File: src/rtl/inst_encoder.sv
// inst_encoder: program-loader front end. Accepts field-level RV32I
// instruction requests over valid/ready, assembles the 32-bit word and
// writes it to instruction memory at consecutive word addresses.
// Optional build macro: INST_ENC_RANGE_CHECK_EN (immediate range checking).
module inst_encoder #(
    parameter int unsigned ADDR_W = 8
) (
    input  logic              clk,
    input  logic              rst,
    input  logic              start,
    input  logic              finish,
    input  logic              in_valid,
    output logic              in_ready,
    input  logic [4:0]        in_op,
    input  logic [4:0]        in_rd,
    input  logic [4:0]        in_rs1,
    input  logic [4:0]        in_rs2,
    input  logic [31:0]       in_imm,
    output logic              mem_we,
    output logic [ADDR_W-1:0] mem_addr,
    output logic [31:0]       mem_wdata,
    output logic [ADDR_W:0]   count,
    output logic              err,
    output logic              busy
);

    localparam logic [1:0] S_IDLE = 2'd0;
    localparam logic [1:0] S_LOAD = 2'd1;
    localparam logic [1:0] S_FULL = 2'd2;

    localparam logic [4:0] OP_ADD  = 5'd0;
    localparam logic [4:0] OP_SUB  = 5'd1;
    localparam logic [4:0] OP_SLL  = 5'd2;
    localparam logic [4:0] OP_OR   = 5'd3;
    localparam logic [4:0] OP_XOR  = 5'd4;
    localparam logic [4:0] OP_ADDI = 5'd5;
    localparam logic [4:0] OP_SLLI = 5'd6;
    localparam logic [4:0] OP_SLTI = 5'd7;
    localparam logic [4:0] OP_ORI  = 5'd8;
    localparam logic [4:0] OP_ANDI = 5'd9;
    localparam logic [4:0] OP_BEQ  = 5'd10;
    localparam logic [4:0] OP_BNE  = 5'd11;
    localparam logic [4:0] OP_LUI  = 5'd12;
    localparam logic [4:0] OP_LW   = 5'd13;
    localparam logic [4:0] OP_SW   = 5'd14;
    localparam logic [4:0] OP_JAL  = 5'd15;

    localparam logic [6:0] OPC_R    = 7'b0110011;
    localparam logic [6:0] OPC_I    = 7'b0010011;
    localparam logic [6:0] OPC_B    = 7'b1100011;
    localparam logic [6:0] OPC_LUI  = 7'b0110111;
    localparam logic [6:0] OPC_LOAD = 7'b0000011;
    localparam logic [6:0] OPC_STOR = 7'b0100011;
    localparam logic [6:0] OPC_JAL  = 7'b1101111;

    // The write address equals the number of words written so far.
    localparam logic [ADDR_W:0] LAST_ADDR = {1'b0, {ADDR_W{1'b1}}};

    logic [1:0]        state_q, state_d;
    logic [ADDR_W:0]   count_q, count_d;
    logic              err_q, err_d;
    logic              we_q, we_d;
    logic [ADDR_W-1:0] addr_q, addr_d;
    logic [31:0]       wdata_q, wdata_d;

    logic [31:0]       word;
    logic              legal;
    logic              range_bad;
    logic              hs;

    // Assemble the RV32I instruction word from the request fields.
    always_comb begin
        word  = '0;
        legal = 1'b1;
        case (in_op)
            OP_ADD:  word = {7'b0000000, in_rs2, in_rs1, 3'b000, in_rd, OPC_R};
            OP_SUB:  word = {7'b0100000, in_rs2, in_rs1, 3'b000, in_rd, OPC_R};
            OP_SLL:  word = {7'b0000000, in_rs2, in_rs1, 3'b001, in_rd, OPC_R};
            OP_OR:   word = {7'b0000000, in_rs2, in_rs1, 3'b110, in_rd, OPC_R};
            OP_XOR:  word = {7'b0000000, in_rs2, in_rs1, 3'b100, in_rd, OPC_R};
            OP_ADDI: word = {in_imm[11:0], in_rs1, 3'b000, in_rd, OPC_I};
            OP_SLLI: word = {7'b0000000, in_imm[4:0], in_rs1, 3'b001, in_rd, OPC_I};
            OP_SLTI: word = {in_imm[11:0], in_rs1, 3'b010, in_rd, OPC_I};
            OP_ORI:  word = {in_imm[11:0], in_rs1, 3'b110, in_rd, OPC_I};
            OP_ANDI: word = {in_imm[11:0], in_rs1, 3'b111, in_rd, OPC_I};
            OP_BEQ:  word = {in_imm[12], in_imm[10:5], in_rs2, in_rs1, 3'b000,
                             in_imm[4:1], in_imm[11], OPC_B};
            OP_BNE:  word = {in_imm[12], in_imm[10:5], in_rs2, in_rs1, 3'b001,
                             in_imm[4:1], in_imm[11], OPC_B};
            OP_LUI:  word = {in_imm[31:12], in_rd, OPC_LUI};
            OP_LW:   word = {in_imm[11:0], in_rs1, 3'b010, in_rd, OPC_LOAD};
            OP_SW:   word = {in_imm[11:5], in_rs2, in_rs1, 3'b010, in_imm[4:0], OPC_STOR};
            OP_JAL:  word = {in_imm[20], in_imm[10:1], in_imm[11], in_imm[19:12],
                             in_rd, OPC_JAL};
            default: legal = 1'b0;
        endcase
    end

`ifdef INST_ENC_RANGE_CHECK_EN
    logic signed [31:0] imm_s;
    assign imm_s = $signed(in_imm);

    // Flag immediates that would not survive truncation into their field.
    always_comb begin
        range_bad = 1'b0;
        case (in_op)
            OP_ADDI, OP_SLTI, OP_ORI, OP_ANDI, OP_LW, OP_SW:
                range_bad = (imm_s < -32'sd2048) || (imm_s > 32'sd2047);
            OP_SLLI:
                range_bad = |in_imm[31:5];
            OP_BEQ, OP_BNE:
                range_bad = (imm_s < -32'sd4096) || (imm_s > 32'sd4094) || in_imm[0];
            OP_LUI:
                range_bad = |in_imm[11:0];
            OP_JAL:
                range_bad = (imm_s < -32'sd1048576) || (imm_s > 32'sd1048574) || in_imm[0];
            default:
                range_bad = 1'b0;
        endcase
    end
`else
    assign range_bad = 1'b0;
`endif

    assign hs = in_valid && (state_q == S_LOAD);

    // Session control, write generation and error tracking.
    always_comb begin
        state_d = state_q;
        count_d = count_q;
        err_d   = err_q;
        we_d    = 1'b0;
        addr_d  = addr_q;
        wdata_d = wdata_q;
        case (state_q)
            S_IDLE: begin
                if (start) begin
                    state_d = S_LOAD;
                    count_d = '0;
                    err_d   = 1'b0;
                end
            end
            S_LOAD: begin
                if (hs) begin
                    if (legal && !range_bad) begin
                        we_d    = 1'b1;
                        addr_d  = count_q[ADDR_W-1:0];
                        wdata_d = word;
                        count_d = count_q + (ADDR_W+1)'(1);
                        if (count_q == LAST_ADDR) state_d = S_FULL;
                    end else begin
                        err_d = 1'b1;
                    end
                end
                // finish wins over the FULL transition; the accepted word still lands.
                if (finish) state_d = S_IDLE;
            end
            S_FULL: begin
                if (start) begin
                    state_d = S_LOAD;
                    count_d = '0;
                    err_d   = 1'b0;
                end else if (finish) begin
                    state_d = S_IDLE;
                end
            end
            default: state_d = S_IDLE;
        endcase
    end

    // State and output registers; reset drops any pending write.
    always_ff @(posedge clk or posedge rst) begin
        if (rst) begin
            state_q <= S_IDLE;
            count_q <= '0;
            err_q   <= 1'b0;
            we_q    <= 1'b0;
            addr_q  <= '0;
            wdata_q <= '0;
        end else begin
            state_q <= state_d;
            count_q <= count_d;
            err_q   <= err_d;
            we_q    <= we_d;
            addr_q  <= addr_d;
            wdata_q <= wdata_d;
        end
    end

    assign in_ready  = (state_q == S_LOAD);
    assign busy      = (state_q == S_LOAD);
    assign mem_we    = we_q;
    assign mem_addr  = addr_q;
    assign mem_wdata = wdata_q;
    assign count     = count_q;
    assign err       = err_q;

endmodule
File: config.mk
export PLATFORM = ihp-sg13g2
export DESIGN_NAME = inst_encoder
export DESIGN_NICKNAME = d
export VERILOG_FILES = /design/src/rtl/inst_encoder.sv
export SDC_FILE = /design/constraint.sdc
export NUM_CORES = 1
export LEC_CHECK = 0
export BUFFER_PORTS_ARGS = -buffer_cell sg13g2_buf_2
export CAP_MARGIN = 40
export CORE_ASPECT_RATIO = 1.4
export CORE_MARGIN = 20
export CORE_UTILIZATION = 54
export CTS_BUF_LIST = sg13g2_buf_16
export DETAILED_ROUTE_END_ITERATION = 16
export PLACE_DENSITY = 0.87
export SKIP_LAST_GASP = 1
export SLEW_MARGIN = 20
export SYNTH_ARGS = -nofsm -noshare
export SYNTH_HDL_FRONTEND = slang
export SYNTH_SLANG_ARGS = --single-unit
File: constraint.sdc
create_clock -name clk -period 3.5 [get_ports clk]
set_clock_uncertainty 0.1 [all_clocks]
set_input_delay 0.7 -clock clk [delete_from_list [all_inputs] [get_ports clk]]
set_output_delay 0.7 -clock clk [all_outputs]
set_load 0.01 [all_outputs]
# [Word-level counts from Yosys, hierarchy flattened]
# Cells that the tools add are included.
[word_totals] in_bits=57 output_inout_bits=53 wordCells=65 regBits=53
[classes] n_eq_ne=27 reduce_logical=10 n_addsub=1 mux=21
[op_table] cell="32-bit one-hot mux with 16 select lines" n=1
[op_table] cell="5-bit by 4-bit == test with 1-bit output (second input constant)" n=8
[op_table] cell="9-bit 2-to-1 mux" n=3
[op_table] cell="5-bit by 3-bit == test with 1-bit output (second input constant)" n=4
[op_table] cell="9-bit one-hot mux with 2 select lines" n=1
[op_table] cell="16-bit OR reduction" n=1
[op_table] cell="2-bit 2-to-1 mux" n=7
[op_table] cell="5-bit by 2-bit == test with 1-bit output (second input constant)" n=2
[op_table] cell="9-bit by 1-bit adder with 9-bit output (second input constant)" n=1
[op_table] cell="9-bit by 8-bit == test with 1-bit output (second input constant)" n=1
[op_table] cell="3-bit by 2-bit != test with 1-bit output (second input constant)" n=3
[op_table] cell="4-bit AND reduction" n=2
[op_table] cell="1-bit 2-to-1 mux" n=7
[op_table] cell="2-bit by 1-bit != test with 1-bit output (second input constant)" n=3
[op_table] cell="2-bit one-hot mux with 3 select lines" n=1
[op_table] cell="5-bit by 1-bit == test with 1-bit output (second input constant)" n=1
[op_table] cell="5-bit logical NOT" n=1
[op_table] cell="5-bit AND reduction" n=1
[op_table] cell="2-bit != test (second input constant)" n=2
[op_table] cell="3-bit != test (second input constant)" n=1
[op_table] cell="3-bit AND reduction" n=1
[op_table] cell="2-bit by 1-bit == test with 1-bit output (second input constant)" n=1
[op_table] cell="2-bit == test (second input constant)" n=1
[op_table] cell="2-bit logical NOT" n=1
[op_table] cell="other kinds (4)" n=4

# [Depth between registers and ports, before layout]
# Gate-level depths: netlist of run 1.
[depth] word_depth=7 depth_mapped=8 ltp_nobuf=6

# [Worst setup path before layout of run 1]
# Ideal clock, no wire load.
[synth_path] path_kind="in2reg" start="in in_op[4]" end="reg state_q[0]" slack_ns=1.751 setup_ns=0.119 t_required_ns=3.281 arrival_time_ns=1.530 path_buffers=1 cell_stages=6 path_cell_list="buf_8 -> nand2b_2 -> nor4_2 -> and4_1 -> nand3b_1 -> a21o_1"
[synth_between] elab_chain_len=5 word_cells_on_any_way=20 cone_classes="eq/ne (16); mux (1); reduce/logical (3)"
[synth_lines] item="start, declared" line="14" source="input logic [4:0] in_op,"
[synth_lines] item="5-bit by 4-bit == test with 1-bit output (tied with other cells)" line="75" source="case (in_op)"
[synth_lines] item="16-bit OR reduction (no line) (*)"
[synth_lines] item="1-bit 2-to-1 mux (*)" line="75"
[synth_lines] item="3-bit by 2-bit != test with 1-bit output (no line) (*)"
[synth_lines] item="5-bit AND reduction (no line) (*)"
[synth_lines] item="end signal, assigned" line="181" source="state_q <= state_d;"
[synth_lines] item="end, declared" line="59" source="logic [1:0] state_q, state_d;"
# Every way passes the cells marked *; elsewhere a longest branch is shown, timed or not.
# A chain may end at the register's enable or synchronous reset.

# [Final worst setup path of run 1]
[layout_path] start="in in_op[4]" end="reg wdata_q[21], in the netlist mem_wdata[21]"
[layout_between] elab_chain_len=4 word_cells_on_any_way=20 cone_classes="eq/ne (15); mux (2); reduce/logical (3)"
[layout_lines] item="5-bit by 4-bit == test with 1-bit output (tied with other cells)" line="75"
[layout_lines] item="16-bit OR reduction (no line)"
[layout_lines] item="1-bit 2-to-1 mux" line="75"
[layout_lines] item="3-bit AND reduction (no line)"
[layout_lines] item="end signal, assigned" line="186" source="wdata_q <= wdata_d;"
[layout_lines] item="end, declared" line="64" source="logic [31:0] wdata_q, wdata_d;"
# Several ways; a longest one is shown, not always the timed one.

==> impl_metrics.json, run 1 <==
{
  "status": "completed",
  "cts_root_buf": "buf_16",
  "syn_avg_cell_area_um2": 16.49,
  "finalCritPeriodShare_pct": 54.51,
  "area_delta_synth_final_pct": 30.26,
  "port_buffers": 109,
  "cts_sinks": 52,
  "synth-seq-cells": 52,
  "post_cts_resized": 0,
  "drv_slew": 0,
  "antenna_found_initial": 0,
  "worst_pin_slew_ns": 0.3318,
  "hold_ws_ns": 0.1786,
  "diodes": 0,
  "hold_violations": 0,
  "grt_start_max_net_pins": 9,
  "synth_cells": 289,
  "yosysWarnings": 1,
  "die-area_mm2": 0.01805,
  "power.leakage_nw": 183.6,
  "path_clk_slew_ns": 0.02,
  "synth_mux_area_share_pct": 3.807,
  "drt_first_pass_iters": 4,
  "regToRegSetupSlack_ns": 2.01,
  "dp_slack_ns": 1.471,
  "grt.overflow.total": 0,
  "clock_path_buffers": 2,
  "drive_above_1_share_pct": 28.78,
  "fin_nets": 472,
  "irDropWorstVdd_mv": 3.605,
  "synth_simple_gate_area_share_pct": 19.26,
  "die_x_um": 119.4,
  "grt_pass1_vias": 2432,
  "via_count": 2518,
  "cts_tree": "built",
  "synth_comb_area_leader": "simple AND/OR/NAND/NOR gates",
  "post-cts-setup-buffer-count": 0,
  "core_mm2": 0.008383,
  "top_level_ports": 110,
  "hpwl_um": 9689,
  "syn_area_mm2": 0.004766,
  "yosys.area.top_type": "dfrbpq_1",
  "hold_path_class": "reg -> reg",
  "drc_errors": 0,
  "std_cell_rows": 28,
  "rsz0062_at_grt": "false",
  "htreeDepth": 3,
  "start_util_pct": 56.86,
  "die_h_um": 151.2,
  "fanout_violations": 0,
  "grt_pass1_wl_um": 16900,
  "cap_violations": 0,
  "synthFlopType": "dfrbpq_1",
  "place_congestion": 0.5669,
  "setup_tns_ns": 0,
  "path_max_fanout": 8,
  "period_minus_slack_ns": 1.908,
  "grtUsageTotal_pct": 8.736,
  "ant_nets": 0,
  "n_tap_cell": 0,
  "finalSetupViolCount": 0,
  "cp-end-kind": "flip-flop",
  "synth-compound-area-share_pct": 16.85,
  "drt-vias-per-instance": 6.038,
  "setup_ws_ns": 1.592,
  "synth_commonest_cells": "dfrbpq_1 (52), nand2_1 (36), o21ai_1 (32)",
  "max_freq_mhz": 524.2,
  "power_density_mw_per_mm2": 275.1,
  "cp.arrival_ns": 1.84,
  "synthTopCellsByArea": "dfrbpq_1 (53%), o21ai_1 (6.1%), nand2_1 (5.5%)",
  "synth.top_cell.area_share_pct": 53.45,
  "synth_nets": 346,
  "wl_um": 11670,
  "cp-start-kind": "input pin",
  "hold_buffers": 0,
  "wl_per_cell_um": 27.99,
  "synth-xor-area-share_pct": 1.827,
  "path_class": "in -> reg",
  "clk_latency_ns": 0.16,
  "ys_seq_area_share_pct": 53.45,
  "first_iter_violations": 164,
  "relSlewSlack_pct": 86.77,
  "synthMostInstantiatedCell": "dfrbpq_1",
  "synthDistinctLibCells": 27,
  "numCtsBuffers": 9,
  "cp.required_ns": 3.43
}
==> logic make-up after synthesis <==
family | count (synthesis)
simple gates | 111
compound gates | 78
xor+xnor | 6
flops | 52
mux | 10
buf+inv | 32
==> worst max-delay path, cell delays in order <==
cell      delay, ns
buf_2          0.09
nand2b_2       0.11
or2_1          0.08
buf_1          0.17
buf_1          0.21
buf_1          0.15
buf_1          0.18
nand2_1        0.10
o21ai_1        0.04
==> cells in the final DEF, fill, tap and decap left out <==
master and n:
buf_1 25, nand3b_1 1, buf_2 109, xnor2_1 3, nor2_1 30, nand2b_1 9
a22oi_1 20, buf_16 9, dfrbpq_1 52, a21o_1 6, a221oi_1 7, o21ai_1 32
nor4_1 1, inv_1 17, nand2b_2 1, and4_1 1, nor4_2 1, nor3_1 9
nand2_1 36, nand3_1 7, or2_1 3, xor2_1 3, nand4_1 1, and2_1 4
a21oi_1 13, nor2b_1 7, mux2_1 10
==> routing by layer <==
layer,GRT usage (%),vias up,wire [µm]
Metal1,-,1299,-
Metal2,24.67,1126,6538
Metal3,11.91,91,4642
Metal4,0.1904,2,490
Metal5,0,-,1
==> report_power, final <==
| part | total (mW) | switching [mW] | internal, mW |
|---|---|---|---|
| Clock | 0.547 | 0.170 | 0.377 |
| Combinational | 0.218 | 0.118 | 0.0999 |
| Sequential | 0.944 | 0.0318 | 0.912 |
==> path summary, 6_finish.rpt <==
path                                      startpoint                   endpoint  cells past startpoint
setup / recovery                            in_op[4]  mem_wdata[21]$_DFFE_PP0P_                      9
hold / removal             mem_wdata[17]$_DFFE_PP0P_  mem_wdata[17]$_DFFE_PP0P_                      2
setup reg to reg              state_q[0]$_DFFE_PP0P_  mem_wdata[21]$_DFFE_PP0P_                      8
hold reg to reg            mem_wdata[17]$_DFFE_PP0P_  mem_wdata[17]$_DFFE_PP0P_                      2
max in group asynchronous                        rst  mem_wdata[21]$_DFFE_PP0P_                      5
min in group asynchronous                        rst       count[6]$_DFFE_PP0P_                      2
==> layout make-up <==
class / count / area [µm²]
Sequential cell: 52 / 2547
Fill cell: 370 / 2174
Multi-Input combinational cell: 205 / 1990
Timing Repair Buffer: 134 / 1170
Clock buffer: 9 / 408.2
Inverter: 13 / 70.76
Clock inverter: 4 / 21.77
==> state kept, by name, indices dropped and copies added, names as in the netlist <==
signal and cells:
count 9, err 1, mem_addr 8, mem_wdata 31, mem_we 1, state_q 2
==> through the flow <==
stage / utilization [%] / instance area, µm² / instances / total power [mW]
floorplan: - / 4766 / 289 / 1.047
global placement: 68.94 / 5779 / 404 / 1.163
detailed placement: 68.94 / 5779 / 404 / 1.171
CTS: 74.07 / 6209 / 417 / 1.718
global route: 74.07 / 6209 / 417 / 1.758
finish: 74.07 / 6209 / 417 / 1.708
Power figures use the tool's default switching activity.
==> run 2: changes to the inputs <==
- ABC_AREA: default -> 1
- CORE_UTILIZATION: 54 -> 45
- PLACE_DENSITY: 0.87 -> 0.77
- clock period: 3.5 -> 1.7 ns (I/O delays scaled with it)
==> impl_metrics.json, run 2 <==
{
  "p_int_mw": 3.082,
  "hold_buffers": 0,
  "crit_end": "mem_wdata[7]$_DFFE_PP0P_",
  "htreeDepth": 3,
  "drt-vias-per-instance": 5.613,
  "via_count": 2593,
  "path_class": "reg -> reg",
  "synth_cells": 325,
  "path_max_fanout": 8,
  "grt.overflow.total": 0,
  "largest_reg_flops": 31,
  "cts_tree": "built",
  "switching_power_uw": 809.5,
  "place_congestion": 0.5335,
  "finalCritPeriodShare_pct": 82.41,
  "fanout_violations": 0,
  "die_x_um": 127.1,
  "finalSetupViolCount": 0,
  "regToRegSetupSlack_ns": 0.30,
  "power_density_mw_per_mm2": 616.2,
  "power_frac_seq_pct": 54.2,
  "path_clk_slew_ns": 0.02,
  "hpwl_um": 9735,
  "switching_share_pct": 20.80,
  "period_minus_slack_ns": 1.401,
  "yosysWarnings": 1,
  "die-area_mm2": 0.02057,
  "synth_commonest_cells": "dfrbpq_1 (52), nand2_1 (49), inv_1 (46)",
  "rsz0062_at_grt": "false",
  "final_common_cell": "buf_2",
  "post-cts-setup-buffer-count": 0,
  "cap_violations": 0,
  "synthDistinctLibCells": 22,
  "core_mm2": 0.01018,
  "setup.worst_path.start": "state_q[0]$_DFFE_PP0P_",
  "r2r-end": "mem_wdata[7]$_DFFE_PP0P_",
  "synthFlopType": "dfrbpq_1",
  "clkPwrFrac_pct": 29.2,
  "n_tap_cell": 0,
  "irDropWorstVdd_mv": 7.937,
  "drv_slew": 0,
  "stdcell_count": 462,
  "hold_path_class": "reg -> reg",
  "setup_tns_ns": 0,
  "ff2ff_path_depth": 8,
  "cp-end-kind": "flip-flop",
  "top_level_ports": 110,
  "clk_latency_ns": 0.16,
  "final_cell_mix": "buf_2 (111), dfrbpq_1 (52), inv_1 (50)",
  "synth-seq-cells": 52,
  "dpl.cell_count": 449,
  "synthTopCellsByArea": "dfrbpq_1 (53%), a21oi_1 (8.5%), nand2_1 (7.4%)",
  "drive_above_1_share_pct": 28.79,
  "cp.required_ns": 1.64,
  "grt_pass1_wl_um": 18000,
  "cp-start-kind": "flip-flop",
  "cts_root_buf": "buf_16",
  "die_h_um": 161.9,
  "seqCellArea_mm2": 0.002547,
  "first_iter_violations": 140,
  "grt_pass1_vias": 2659,
  "status": "completed",
  "cts_sinks": 52,
  "syn_avg_cell_area_um2": 14.69,
  "r2r_start": "state_q[0]$_DFFE_PP0P_",
  "wl_per_cell_um": 25.59,
  "yosys.area.top_type": "dfrbpq_1",
  "fillers": 574,
  "multi_input_area_mm2": 0.001883,
  "drc_errors": 0,
  "grtUsageTotal_pct": 8.020,
  "syn_area_mm2": 0.004776,
  "max_freq_mhz": 713.8,
  "wl_um": 11820,
  "std_cell_rows": 31,
  "clock_path_buffers": 2,
  "synthMostInstantiatedCell": "dfrbpq_1",
  "p_comb_share_pct": 16.6,
  "fin_nets": 517,
  "synth_nets": 382,
  "power.leakage_nw": 276.1,
  "worst_pin_slew_ns": 0.3016,
  "diodes": 0,
  "port_buffers": 109,
  "post_cts_resized": 0,
  "synth.top_cell.area_share_pct": 53.35,
  "ant_nets": 0,
  "start_util_pct": 46.91,
  "hold_violations": 0,
  "cp.arrival_ns": 1.34,
  "relSlewSlack_pct": 87.97,
  "antenna_found_initial": 0,
  "grt_start_max_net_pins": 9,
  "numCtsBuffers": 9,
  "ys_seq_area_share_pct": 53.35,
  "area_delta_synth_final_pct": 32.26,
  "drt_first_pass_iters": 4
}
[run 2: final cells by class]
type                    instances  area share [%]
clock buffers                   9           6.464
inverters                      48           4.194
flip-flops and latches         52           40.33
clock inverters                 4          0.3447
multi-input cells             215           29.82
repair buffers                134           18.85
[run 2: kinds of logic (layout without fill, tap and decap cells)]
kind of cell    after synthesis  count (layout)  share of synthesized area [%]
flops                        52              52                          53.35
simple gates                132             132                          22.46
buf+inv                      58             195                          7.220
compound gates               81              81                          16.21
mux                           2               2                         0.7600
[run 2: routing by layer]
metal / track usage [%] / part of all wire (%) / wire, µm / vias to the layer above
Metal5: 0 / 0 / 0 / -
Metal4: 0.4548 / 3.0 / 352 / 0
Metal3: 11.52 / 41 / 4833 / 62
Metal2: 21.31 / 56 / 6635 / 1151
Metal1: - / - / - / 1380
[run 2: power by group through the flow]
stage	Sequential, mW	Clock [mW]	Combinational, mW
global route	2.13	1.20	0.714
global placement	2.11	0	0.638
CTS	2.11	1.15	0.659
detailed placement	2.12	0	0.657
floorplan	2.17	0	0.233
finish	2.11	1.14	0.647
[run 2: how the worst min path moves through the flow]
stage	start	cells past startpoint	end	slack, ns
2_1_floorplan	mem_wdata[5]$_DFFE_PP0P_	2	mem_wdata[5]$_DFFE_PP0P_	0.19
3_3_place_gp	mem_wdata[5]$_DFFE_PP0P_	2	mem_wdata[5]$_DFFE_PP0P_	0.18
3_5_place_dp	mem_addr[5]$_DFFE_PP0P_	2	mem_addr[5]$_DFFE_PP0P_	0.18
4_1_cts	mem_addr[5]$_DFFE_PP0P_	2	mem_addr[5]$_DFFE_PP0P_	0.19
5_1_grt	mem_addr[5]$_DFFE_PP0P_	2	mem_addr[5]$_DFFE_PP0P_	0.20
6_report	mem_addr[5]$_DFFE_PP0P_	2	mem_addr[5]$_DFFE_PP0P_	0.19
[run 2: worst max-delay path: stages, from the launching register on]
cell,delay (ns)
dfrbpq_1,0.19
inv_2,0.05
nor2_2,0.11
nand3_1,0.11
buf_1,0.16
buf_1,0.14
buf_1,0.16
nor3_1,0.15
a21oi_1,0.09
[run 2: through the flow]
| stage | utilization (%) | hold slack [ns] | total power [mW] | area (µm²) | worst slack, ns |
|---|---|---|---|---|---|
| 2_1_floorplan | - | 0.1908 | 2.402 | 4776 | 0.1420 |
| 3_3_place_gp | 57.82 | 0.1750 | 2.751 | 5886 | 0.2488 |
| 3_5_place_dp | 57.82 | 0.1810 | 2.773 | 5886 | 0.1676 |
| 4_1_cts | 62.04 | 0.1890 | 3.919 | 6316 | 0.2892 |
| 5_1_grt | 62.04 | 0.2029 | 4.045 | 6316 | 0.1646 |
| 6_report | 62.04 | 0.1873 | 3.892 | 6316 | 0.2991 |
==> run 3: changes to the inputs <==
- CORE_UTILIZATION: 45 -> 50
- PLACE_DENSITY: 0.77 -> 0.81
- clock period: 1.7 -> 1.4 ns (I/O delays scaled with it)
==> impl_metrics.json, run 3 (synthesis gave the netlist of run 2 again) <==
{
  "ff2ff_path_depth": 8,
  "die_h_um": 155.6,
  "post-cts-setup-buffer-count": 0,
  "numCtsBuffers": 9,
  "finalSetupViolCount": 0,
  "setup.worst_path.start": "state_q[0]$_DFFE_PP0P_",
  "grtUsageTotal_pct": 8.293,
  "power_density_mw_per_mm2": 739.4,
  "relSlewSlack_pct": 88.81,
  "path_clk_slew_ns": 0.02,
  "std_cell_rows": 29,
  "cp.required_ns": 1.33,
  "power.leakage_nw": 205.9,
  "status": "completed",
  "drt-vias-per-instance": 5.684,
  "top_level_ports": 110,
  "cp-end-kind": "flip-flop",
  "irDropWorstVdd_mv": 9.047,
  "die_x_um": 122.6,
  "postLayoutCoreUtil_pct": 70.60,
  "largest_reg_flops": 31,
  "crit_end": "mem_wdata[28]$_DFFE_PP0P_",
  "core_mm2": 0.008998,
  "worst_pin_slew_ns": 0.2807,
  "antenna_found_initial": 0,
  "start_util_pct": 53.08,
  "place_congestion": 0.5553,
  "hold_violations": 0,
  "fin_nets": 524,
  "hpwl_um": 9553,
  "hold_path_class": "reg -> reg",
  "cts_root_buf": "buf_16",
  "hold_ws_ns": 0.1852,
  "die-area_mm2": 0.01908,
  "r2r-end": "mem_wdata[28]$_DFFE_PP0P_",
  "r2r_start": "state_q[0]$_DFFE_PP0P_",
  "post_cts_resized": 0,
  "n_tap_cell": 0,
  "cap_violations": 0,
  "drv_slew": 0,
  "first_iter_violations": 137,
  "cp.arrival_ns": 1.20,
  "wl_um": 11470,
  "grt_pass1_wl_um": 17440,
  "dr_wl_metal3_um": 4593,
  "grt_pass1_vias": 2680,
  "period_minus_slack_ns": 1.267,
  "hp-start": "mem_addr[5]$_DFFE_PP0P_",
  "highest_layer": "Metal4",
  "grt.overflow.total": 0,
  "drt_first_pass_iters": 4,
  "wl_metal2_um": 6425,
  "path_max_fanout": 8,
  "htreeDepth": 3,
  "wl_per_cell_um": 24.46,
  "dr_wl_metal4_um": 456,
  "path_class": "reg -> reg",
  "fanout_violations": 0,
  "cts_tree": "built",
  "grt_start_max_net_pins": 9,
  "via_count": 2666,
  "max_freq_mhz": 789.5,
  "final_cell_mix": "buf_2 (111), dfrbpq_1 (52), inv_1 (49), nand2_1 (49), a21oi_1 (45)",
  "hold_buffers": 0,
  "area_delta_synth_final_pct": 33.02,
  "diodes": 0,
  "rsz0062_at_grt": "false",
  "port_buffers": 109,
  "cp-start-kind": "flip-flop",
  "clk_latency_ns": 0.16,
  "cts_sinks": 52,
  "final_common_cell": "buf_2",
  "drive_above_1_share_pct": 28.36,
  "clock_path_buffers": 2,
  "ant_nets": 0,
  "drc_errors": 0,
  "finalCritPeriodShare_pct": 90.47,
  "regToRegSetupSlack_ns": 0.13
}
==> run 3: cell types whose count changed in the layout (fill, tap and decap cells not counted), sizes merged <==
cell  change
buf       +7
==> run 3: worst min-delay path by stage <==
stage | depth (start not counted) | slack [ns] | endpoint
final | 2 | 0.19 | mem_addr[5]$_DFFE_PP0P_
after global routing | 3 | 0.17 | mem_wdata[29]$_DFFE_PP0P_
after CTS | 3 | 0.18 | mem_wdata[25]$_DFFE_PP0P_
after detailed placement | 2 | 0.18 | mem_addr[5]$_DFFE_PP0P_
after global placement | 2 | 0.18 | mem_addr[5]$_DFFE_PP0P_
after floorplan | 2 | 0.19 | mem_wdata[5]$_DFFE_PP0P_
==> run 3: stage by stage <==
| step | setup TNS [ns] | setup WS [ns] | total power [mW] | area (µm²) | cells |
|---|---|---|---|---|---|
| floorplan | 0 | 0.3065 | 2.914 | 4777 | 325 |
| global placement | 0 | 0.07259 | 3.339 | 5922 | 456 |
| detailed placement | -0.03805 | -0.01721 | 3.368 | 5922 | 456 |
| CTS | 0 | 0.1332 | 4.738 | 6352 | 469 |
| global route | 0 | 0.02816 | 4.887 | 6352 | 469 |
| finish | 0 | 0.1334 | 4.697 | 6352 | 469 |
==> run 3: power breakdown <==
group / total [mW] / internal, mW / switching, mW
Combinational: 0.784 / 0.364 / 0.420
Clock: 1.36 / 0.942 / 0.416
Sequential: 2.56 / 2.44 / 0.117
==> run 3: critical path: stages, from the launching register on <==
cell and delay [ns]:
dfrbpq_1 0.19, inv_2 0.06, nor2_2 0.06, nand3_1 0.08, buf_1 0.14, buf_1 0.15, buf_1 0.16, a21oi_1 0.11
a22oi_1 0.08
==> run 3: area by class of cell <==
type / count / area (µm²)
fillers: 454 / 2645
repair buffers: 141 / 1225
flip-flops and latches: 52 / 2547
inverters: 48 / 266.7
multi-input cells: 215 / 1883
clock buffers: 9 / 408.2
clock inverters: 4 / 21.77
==> run 3: per-layer routing <==
layer	GRT usage, %	vias to the layer above
Metal3	11.70	90
Metal2	22.86	1176
Metal4	0.2513	0
Metal5	0	-
Metal1	-	1400
